$ cat config.mk
export PLATFORM = asap7
export DESIGN_NAME = demux32bit_1x4_capture
export DESIGN_NICKNAME = d
export VERILOG_FILES = /design/src/rtl/demux32bit_1x4_capture.sv
export SDC_FILE = /design/constraint.sdc
export NUM_CORES = 1
export LEC_CHECK = 0
export BUFFER_PORTS_ARGS = -buffer_cell BUFx2_ASAP7_75t_R
export CAP_MARGIN = 40
export CORE_MARGIN = 1
export CORE_UTILIZATION = 40
export CORNER = WC
export DETAILED_ROUTE_END_ITERATION = 10
export PLACE_DENSITY = 0.72
export SYNTH_ARGS = -nofsm -noshare
export SYNTH_HDL_FRONTEND = slang
export SYNTH_SLANG_ARGS = --single-unit
$ cat constraint.sdc
# times in ps, capacitances in fF
create_clock -name clk -period 941 [get_ports clk]
set_input_delay 94.1 -clock clk [delete_from_list [all_inputs] [get_ports clk]]
set_output_delay 94.1 -clock clk [all_outputs]
set_load 1 [all_outputs]
$ cat src/rtl/demux32bit_1x4_capture.sv
// Registered 1-to-NOUT demultiplexer with per-slot valid/ack handshake.
// A word offered on in_data is steered into the holding register of slot
// sel and held there, flagged valid, until the consumer acks it. A word
// addressed to a slot that does not exist (sel >= NOUT) is always accepted
// and discarded, and reported by a one-cycle drop pulse.
module demux32bit_1x4_capture #(
  parameter int WIDTH = 32,
  parameter int NOUT  = 4,
  parameter int CNTW  = 16
) (
  input  logic                  clk,
  input  logic                  reset_n,
  input  logic                  in_valid,
  output logic                  in_ready,
  input  logic [1:0]            sel,
  input  logic [WIDTH-1:0]      in_data,
  output logic [NOUT*WIDTH-1:0] out_data,
  output logic [NOUT-1:0]       out_valid,
  input  logic [NOUT-1:0]       out_ack,
  output logic                  drop,
  output logic [CNTW-1:0]       xfer_cnt
);

  logic [NOUT-1:0] sel_dec;
  logic [NOUT-1:0] wr_en;
  logic [NOUT-1:0] clr_en;
  logic            sel_legal;
  logic            fire;

  // Decode sel to a one-hot slot select; all-zero means the slot does not exist.
  always_comb begin
    sel_dec = '0;
    for (int i = 0; i < NOUT; i++) begin
      sel_dec[i] = (sel == 2'(i));
    end
  end

  // Ready depends only on the addressed slot: empty, or being drained this cycle.
  // An ack on the addressed slot frees it on the same edge, so streaming
  // into a slot that is acked every cycle never bubbles.
  always_comb begin
    sel_legal = |sel_dec;
    in_ready  = sel_legal ? |(sel_dec & (~out_valid | out_ack)) : 1'b1;
    fire      = in_valid && in_ready;
    wr_en     = fire ? sel_dec : '0;
    clr_en    = out_ack & out_valid & ~wr_en;
  end

  // Capture the incoming word into the written slot; acked slots keep their data.
  always_ff @(posedge clk or negedge reset_n) begin
    if (!reset_n) begin
      out_data <= '0;
    end else begin
      for (int i = 0; i < NOUT; i++) begin
        if (wr_en[i]) begin
          out_data[i*WIDTH +: WIDTH] <= in_data;
        end
      end
    end
  end

  // Valid flags: set on write, cleared by ack only when no write lands in the slot.
  always_ff @(posedge clk or negedge reset_n) begin
    if (!reset_n) begin
      out_valid <= '0;
    end else begin
      out_valid <= (out_valid & ~clr_en) | wr_en;
    end
  end

  // Count words delivered to real slots (free-running wrap); flag sunk words for one cycle.
  always_ff @(posedge clk or negedge reset_n) begin
    if (!reset_n) begin
      xfer_cnt <= '0;
      drop     <= 1'b0;
    end else begin
      drop <= fire && !sel_legal;
      if (fire && sel_legal) begin
        xfer_cnt <= xfer_cnt + 1'b1;
      end
    end
  end

endmodule

==> results.tsv, run 1 <==
metric	value	unit
layout cell share with drive strength beyond 1	28.71	%
setup slack, reg-to-reg	473	ps
Synth warnings	1	
RSZ-0062 raised after global routing	false	
CTS H-tree lvls	4	
final WL	2.061	mm
gr usage total	8.365	%
setup_tns	0	ps
Final #Nets	1032	
Initial Util	41.03	%
Post-CTS Setup Inserts	0	
vias	6684	
GPL Wtd Cong	0.5413	
status	finished, final reports clean	
Synth Instances	654	
first-pass GRT wire length	3.252	mm
Final min period	504.5	ps
Die X	17.45	um
worst slew pin tran	248.6	ps
CTS tree	built	
routed wl M4	235	um
NetSw	0.0001410	W
CP required	847	ps
crit end category	primary output	
Top delay family on crit path	flip-flops	
remaining global-route overflow	0	
R2R Path Start	out_valid[3]	
Yosys reg bits	148	
top post-synthesis cells by area	DFFASRHQNx1 59%, AO21x1 8.8%, INVx1 7.1%	
drc violations	0	
DR vias/cell	5.995	
data arrival time of the worst path	410	ps
syn avg cell area	0.1460	um2
PortBufs	189	
VDD IR-drop max	1.460	mV
worst reg2reg path depth	5	
Die Ht	17.45	um
Skew-Pair Late Insertion Delay	123	ps
part of the cycle the worst path needs	53.62	%
Clock Power Share	29.0	%
Ant. Diodes	0	
Longest Clk Path Bufs	2	
slowest stage cell, crit path	DFFASRHQNx1	
Mapped Area	95.47	um2
WL M2	795	um
max-slew violations	0	
area leader, netlist	DFFASRHQNx1	
critical path class	reg2out	
Main synth FF type	DFFASRHQNx1	
Comb power frac	28.4	%
Hold Path End	out_data[43]	
total CTS buffers	17	
sequential area share after synthesis	58.77	%
Min-Delay Startpoint	in_data[11]	
DRT iter0 DRCs	127	
post-DP HPWL	1.502	mm
synth-to-layout area growth	27.92	%
Layout Utilization	52.48	%
root buf cell	BUFx4	
Critical R2R Capture	out_data[103]	
Max stage delay on crit path	112	ps
hold_ws	7.193	ps
Pleak	1070	nW
Final Hold Viols	0	
post-CTS sizing	0	
I/O pin count	191	
Post-synth top cells	156 x INVx1, 148 x DFFASRHQNx1, 96 x AO21x1, 71 x NOR2x1	
die area	304.5	um2
slew margin rel.	22.30	%
PwrDens	3640	nW/um2
Switching Share	31.71	%
crit-path cells	OR4x1, OA31x2, OA21x2, BUFx2	
final setup vio count	0	
detailed-route wire length per cell	1.848	um
clock-pin slew on the worst setup and hold paths	24	ps
vias in the first global route	6271	
Max Clock Freq	1982	MHz
total power	0.0004446	W
CORE AREA	232.7	um2
CTS Sinks	148	
Reg power frac	42.7	%
largest net degree at the start of global routing	79	
Internal	0.0003025	W
FFs w/ async S/R, synth	100.0	%
Hold Path Class	in2reg	
maximum fanout along the worst path	4	
fill count	1242	
FP Rows	56	
synth unique cells	28	
1st-pass router iterations	3	
hold path depth	2	
most frequent cell after synthesis	INVx1	
Setup Skew	8.125	ps
Routed M3 length	944	um
post-synth top area share	58.77	%
Worst setup SP type	register	
antenna-violating nets left	0	
Max Cap Viol	0	
number of buffer and inverter stages on the critical path	1	
area by class of cell:
cell class              instances  area (um2)  share of cell area [%]
clock inverters                13       1.254                   1.027
tie cells                     149       6.517                   5.337
flip-flops and latches        148       56.10                   45.94
well taps                     112       3.266                   2.674
clock buffers                  18       3.572                   2.925
multi-input cells             314       29.51                   24.16
inverters                     156       6.823                   5.587
repair buffers                205       15.08                   12.34
state kept, by name, summed over array words and instances, names as in the netlist:
name / cells
out_valid: 4
out_data: 128
xfer_cnt: 16
through the flow:
stage	cell area, um2	setup slack [ps]	std cells
global placement	116.9	431.0	1078
detailed placement	116.9	419.4	1078
finish	122.1	436.5	1115
floorplan	101.9	525.8	801
global route	122.1	419.6	1115
CTS	121.8	431.9	1111
metal layers:
metal / up-vias / GRT usage, % / share of wire, %
M7: - / 0 / 0
M6: 0 / 0 / 0
M5: 0 / 2.384 / 4.2
M4: 110 / 3.528 / 11
M3: 470 / 15.74 / 46
M2: 3596 / 19.79 / 39
M1: 2508 / - / -
logic make-up (layout without fill, tap and decap cells):
group	Yosys count	count (layout)	synth area share, %
compound gates	140	140	13.73
xor+xnor	12	12	2.092
buf+inv	190	392	10.23
flops	148	148	58.77
other cells	2	149	0.09163
simple gates	162	162	15.09
placed cells by master (no fill, tap or decap), types with 7 or more instances in the layout:
| cell type | netlist | layout |
|---|---|---|
| BUFx2 | 28 | 202 |
| INVx1 | 156 | 156 |
| DFFASRHQNx1 | 148 | 148 |
| TIEHIx1 | 1 | 148 |
| AO21x1 | 96 | 96 |
| NOR2x1 | 71 | 71 |
| OA21x2 | 36 | 36 |
| AND3x1 | 36 | 36 |
| NAND2x1 | 35 | 35 |
| BUFx10 | 0 | 17 |
| XNOR2x2 | 7 | 7 |
power by group through the flow:
stage | combinational, W | clock [W] | sequential, W
finish | 0.000126 | 0.000129 | 0.000190
global route | 0.000135 | 0.000136 | 0.000192
CTS | 0.000128 | 0.000131 | 0.000190
detailed placement | 0.000127 | 0 | 0.000192
global placement | 0.000126 | 0 | 0.000192
floorplan | 0.0000798 | 0 | 0.000189
how the worst max path moves through the flow:
| stage | from | endpoint | cells after the start |
|---|---|---|---|
| after floorplan | sel[1] | xfer_cnt[4] | 8 |
| after CTS | out_valid[0] | in_ready | 4 |
| final | out_valid[0] | in_ready | 4 |
| after global routing | out_valid[0] | in_ready | 4 |
| after global placement | sel[1] | out_data[42] | 7 |
| after detailed placement | sel[1] | out_data[48] | 7 |
repair_timing:
action,CTS,global route
endpoints found under the setup margin,0,0
hold endpoints to repair,17,4
hold buffers,2,4
Power figures use the tool's default switching activity.
==> run 2: changes to the inputs <==
--- a/config.mk
+++ b/config.mk
@@ -11,7 +11,7 @@
 export CORE_UTILIZATION = 40
 export CORNER = WC
 export DETAILED_ROUTE_END_ITERATION = 10
-export PLACE_DENSITY = 0.72
+export PLACE_DENSITY = 0.74
 export SYNTH_ARGS = -nofsm -noshare
 export SYNTH_HDL_FRONTEND = slang
 export SYNTH_SLANG_ARGS = --single-unit
==> constraint.sdc (replaced) <==
# times in ps, capacitances in fF
create_clock -name clk -period 450 [get_ports clk]
set_input_delay 45 -clock clk [delete_from_list [all_inputs] [get_ports clk]]
set_output_delay 45 -clock clk [all_outputs]
set_load 1 [all_outputs]
==> run 2 against run 1 <==
- wire length grew 9.8%
- register-to-register slack worse by 460 ps
- power rose by 120%
- core utilization rose by 3.5 points
- sequential share of layout area is 2.9 points lower
- combinational power rose by 120%
- clock power grew 120%
- critical path depth grew 1
- via count increased by 8.8%
- clock-buffer cell count grew 2
- clock skew is 0.25 ps lower
- critical path type is now reg2reg
- critical endpoint is now xfer_cnt[2]
- largest power group unchanged
- highest routed layer unchanged
==> results.tsv, run 2 (synthesis gave the netlist of run 1 again) <==
metric	value	unit	change
status	finished, final reports clean		
antenna-violating nets left	0		unchanged
max-slew violations	0		unchanged
data arrival time of the worst path	522	ps	+112 ps
detailed-route wire length per cell	1.860	um	+0.64%
die area	304.5	um2	unchanged
slew margin rel.	30.77	%	+8.5 points
PwrDens	7337	nW/um2	+100%
synth-to-layout area growth	36.50	%	
CTS Sinks	148		unchanged
crit end category	register		
Final min period	433.7	ps	
Max Cap Viol	0		unchanged
worst slew pin tran	221.5	ps	-27.10 ps
commonest non-fill, non-tap cell in the layout	BUFx2		
post-DP HPWL	1.556	mm	+3.6%
largest net degree at the start of global routing	73		-7.6%
Initial Util	41.03	%	unchanged
Die X	17.45	um	unchanged
hold_ws	7.563	ps	+0.3701 ps
vias	7272		+8.8%
GPL Wtd Cong	0.5444		+0.57%
gr usage total	9.128	%	+0.76 points
CP required	538	ps	-308 ps
CTS tree	built		
vias in the first global route	6916		+10%
most frequent cells in the layout	293 x BUFx2, 156 x INVx1, 148 x DFFASRHQNx1, 148 x TIEHIx1, 96 x AO21x1		
drc violations	0		unchanged
FP Rows	56		unchanged
CORE AREA	232.7	um2	unchanged
Max Clock Freq	2306	MHz	
I/O pin count	191		unchanged
DR vias/cell	5.975		-0.32%
remaining global-route overflow	0		unchanged
VDD IR-drop max	2.580	mV	+77%
Pleak	1184	nW	+11%
layout cell share with drive strength beyond 1	35.29	%	+6.6 points
max reg flops	128		unchanged
maximum fanout along the worst path	16		+12
Multi-input gate area	29.51	um2	unchanged
Longest Clk Path Bufs	2		unchanged
Worst setup SP type	register		
setup_tns	0	ps	unchanged
root buf cell	BUFx4		
final setup vio count	0		unchanged
Setup Skew	7.879	ps	-0.2463 ps
Ant. Diodes	0		unchanged
fill count	1183		-4.8%
RSZ-0062 raised after global routing	false		
Final Cell Area	130.3	um2	+6.7%
storage element area	56.10	um2	unchanged
1st-pass router iterations	3		unchanged
part of the cycle the worst path needs	96.38	%	
Layout Utilization	56.00	%	+3.5 points
DRT iter0 DRCs	197		+55%
CTS H-tree lvls	4		unchanged
Final #Nets	1133		+9.8%
final WL	2.264	mm	+9.8%
Die Ht	17.45	um	unchanged
clock-pin slew on the worst setup and hold paths	25	ps	about the same
placed inst area	117.6	um2	+0.65%
Regs by FF count	out_data (128), xfer_cnt (16), out_valid (4)		
first-pass GRT wire length	3.527	mm	+8.5%
total CTS buffers	17		unchanged
Reg with most FFs	out_data		
critical path class	reg2reg		
Hold Path Class	in2reg		
Skew-Pair Late Insertion Delay	122	ps	about the same
PortBufs	189		unchanged
Final Hold Viols	0		unchanged
[run 2: cell count changes in the layout (fill, tap and decap cells not counted), sizes merged]
cell / previous run / this run
CKINVDC: 0 / 1
INV: 169 / 167
BUF: 223 / 326
[run 2: critical path: stages, from the launching register on]
cell and delay (ps):
DFFASRHQNx1 95, OR4x1 63, OA31x2 45, OA211x2 93, AND3x1 52, XNOR2x2 46
[run 2: routing by layer]
metal,wire [um],up-vias,global-route usage [%]
M1,-,2709,-
M2,787,3920,19.91
M3,1101,524,18.56
M4,268,119,3.554
M5,107,0,2.850
M6,0,0,0
M7,0,-,0
[run 2: through the flow]
stage,cells,total power (W),worst slack [ps]
6_report,1217,0.0009561,16.27
4_1_cts,1216,0.0009608,16.28
2_1_floorplan,801,0.0005612,41.98
3_5_place_dp,1085,0.0006678,27.75
5_1_grt,1217,0.0009903,5.122
3_3_place_gp,1085,0.0006638,32.74
[run 2: area by class of cell]
type                    count  area share [%]
tie cells                 149           5.001
inverters                 156           5.236
repair buffers            306           17.49
clock buffers              20           3.032
multi-input cells         314           22.64
flip-flops and latches    148           43.05
clock inverters            12           1.041
well taps                 112           2.506
[run 2: timing repair]
item,4_1_cts,5_1_grt
hold buffers,99,1
setup buffers,0,0
hold endpoints to repair,204,1
[run 2: worst paths after layout]
check	to	slack, ps	cells past startpoint	start
setup / recovery	xfer_cnt[2]	16	5	out_valid[0]
max in group asynchronous	out_data[75]	330	5	reset_n
setup reg to reg	xfer_cnt[2]	16	5	out_valid[0]
hold / removal	out_data[127]	8	4	in_data[31]
hold reg to reg	xfer_cnt[14]	85	1	xfer_cnt[14]
min in group asynchronous	out_data[80]	18	5	reset_n
[run 2: report_power, final]
| part | leakage, nW | internal [W] | switching, W |
|---|---|---|---|
| combinational | 721 | 0.000148 | 0.000128 |
| clock | 101 | 0.000155 | 0.000128 |
| sequential | 363 | 0.000351 | 0.0000452 |
| total | 1180 | 0.000654 | 0.000301 |
==> run 3: changes to the inputs <==
--- a/config.mk
+++ b/config.mk
@@ -11,7 +11,7 @@
 export CORE_UTILIZATION = 40
 export CORNER = WC
 export DETAILED_ROUTE_END_ITERATION = 10
-export PLACE_DENSITY = 0.74
+export PLACE_DENSITY = 0.72
 export SYNTH_ARGS = -nofsm -noshare
 export SYNTH_HDL_FRONTEND = slang
 export SYNTH_SLANG_ARGS = --single-unit
==> constraint.sdc (replaced) <==
# times in ps, capacitances in fF
create_clock -name clk -period 550 [get_ports clk]
set_input_delay 55 -clock clk [delete_from_list [all_inputs] [get_ports clk]]
set_output_delay 55 -clock clk [all_outputs]
set_load 1 [all_outputs]
==> run 3 against run 2 <==
- flip-flop and latch count stayed put
- setup slack better by 79 ps
- highest routed layer unchanged
- worst hold slack got worse by 0.21 ps
- critical endpoint is now in_ready
- die area unchanged
- combinational power down 19%
- largest power group unchanged
- core utilization shrank 0.84 points
- non-clock buffer count shrank 23
- sequential power is 18% lower
==> results.tsv, run 3 (synthesis gave the netlist of run 1 again) <==
metric	value	unit	change
Reg with most FFs	out_data		
Final min period	454.8	ps	
DRT iter0 DRCs	134		-32%
Die X	17.45	um	unchanged
FP Rows	56		unchanged
data arrival time of the worst path	400	ps	-122 ps
final WL	2.199	mm	-2.9%
1st-pass router iterations	3		unchanged
CTS H-tree lvls	4		unchanged
CTS Sinks	148		unchanged
largest net degree at the start of global routing	73		unchanged
VDD IR-drop max	2.355	mV	-8.7%
Worst Setup SP	out_valid[0]		
status	finished, final reports clean		
synth-to-layout area growth	34.45	%	
most frequent cells in the layout	277 x BUFx2, 156 x INVx1, 148 x DFFASRHQNx1, 148 x TIEHIx1, 96 x AO21x1		
worst reg2reg path depth	5		unchanged
CP required	495	ps	-43 ps
crit end category	primary output		
total CTS buffers	17		unchanged
detailed-route wire length per cell	1.842	um	-1.0%
gr usage total	8.913	%	-0.21 points
hold path depth	4		unchanged
Worst setup SP type	register		
Ant. Diodes	0		unchanged
setup slack, reg-to-reg	104	ps	+87 ps
Switching Share	30.99	%	-0.52 points
commonest non-fill, non-tap cell in the layout	BUFx2		
Die Ht	17.45	um	unchanged
Internal	0.0005330	W	-18%
final setup vio count	0		unchanged
Reg power frac	41.9	%	+0.4 points
remaining global-route overflow	0		unchanged
I/O pin count	191		unchanged
Critical R2R Capture	xfer_cnt[15]		
Skew-Pair Late Insertion Delay	124	ps	+2 ps
part of the cycle the worst path needs	82.70	%	
Hold Path End	out_data[101]		
max reg flops	128		unchanged
R2R Path Start	out_valid[0]		
PortBufs	189		unchanged
post-DP HPWL	1.509	mm	-3.0%
Initial Util	41.03	%	unchanged
GPL Wtd Cong	0.5475		+0.57%
CTS tree	built		
slew margin rel.	30.13	%	-0.64 points
Final Hold Viols	0		unchanged
vias	7224		-0.66%
critical path class	reg2out		
root buf cell	BUFx4		
DR vias/cell	6.050		+1.3%
layout cell share with drive strength beyond 1	33.92	%	-1.4 points
Inst Count DP	1081		-0.37%
non-filler cells, final	1194		-1.9%
setup_tns	0	ps	unchanged
Min-Delay Startpoint	in_data[5]		
Regs by FF count	out_data (128), xfer_cnt (16), out_valid (4)		
drc violations	0		unchanged
max-slew violations	0		unchanged
worst slew pin tran	223.6	ps	+2.045 ps
Comb power frac	28.9	%	about the same
vias in the first global route	6692		-3.2%
Setup Skew	8.693	ps	+0.8146 ps
clock-pin slew on the worst setup and hold paths	24	ps	about the same
maximum fanout along the worst path	4		-12
Pleak	1152	nW	-2.7%
die area	304.5	um2	unchanged
first-pass GRT wire length	3.450	mm	-2.2%
Clock Power Share	29.2	%	-0.4 points
NetSw	0.0002398	W	-20%
RSZ-0062 raised after global routing	false		
Max Cap Viol	0		unchanged
Longest Clk Path Bufs	2		unchanged
PwrDens	6030	nW/um2	-18%
Hold Path Class	in2reg		
antenna-violating nets left	0		unchanged
Final #Nets	1110		-2.0%
Max Clock Freq	2199	MHz	
CORE AREA	232.7	um2	unchanged
-- run 3: worst max-delay path, stage by stage (launching register included) --
cell         delay [ps]
DFFASRHQNx1         109
OR4x1                64
OA31x2               44
OA21x2               27
BUFx2                32
-- run 3: how the worst max path moves through the flow --
stage | end | depth (start not counted) | slack (ps)
floorplan | xfer_cnt[4] | 7 | 142
global placement | xfer_cnt[15] | 5 | 116
detailed placement | xfer_cnt[15] | 5 | 114
finish | in_ready | 4 | 95
global route | in_ready | 4 | 77
CTS | in_ready | 4 | 90
-- run 3: timing repair --
item                                   in CTS  in global routing
setup buffers                               0                  0
hold buffers                               77                  4
endpoints found under the hold margin     204                  4
-- run 3: per-layer routing --
layer	track usage, %	routed length, um
M7	0	0
M6	0	0
M5	3.237	105
M4	3.515	261
M3	17.13	1021
M2	20.22	810
-- run 3: layout make-up --
| cell class | instances | area, um2 |
|---|---|---|
| sequential | 148 | 56.10 |
| timing repair buffer | 283 | 20.98 |
| inverter | 156 | 6.823 |
| tap | 112 | 3.266 |
| clock inverter | 10 | 1.064 |
| tie | 149 | 6.517 |
| fill | 1213 | 104.3 |
| multi-input combinational | 314 | 29.51 |
| clock buffer | 22 | 4.097 |
-- run 3: power by group through the flow --
stage | combinational [W] | clock, W | sequential [W]
floorplan | 0.000136 | 0 | 0.000323
global placement | 0.000215 | 0 | 0.000328
detailed placement | 0.000217 | 0 | 0.000328
CTS | 0.000225 | 0.000229 | 0.000324
global route | 0.000238 | 0.000237 | 0.000327
finish | 0.000224 | 0.000226 | 0.000324
-- run 3: metrics by stage --
step,hold slack [ps],instance area [um2],power (W),setup WS (ps),util [%]
5_1_grt,0.07784,128.4,0.0008022,77.01,55.16
2_1_floorplan,26.75,101.9,0.0004593,142.0,-
4_1_cts,1.707,128.1,0.0007785,89.65,55.04
3_3_place_gp,76.91,117.2,0.0005425,115.9,50.36
6_report,7.355,128.4,0.0007740,95.18,55.16
3_5_place_dp,77.67,117.2,0.0005452,114.0,50.36
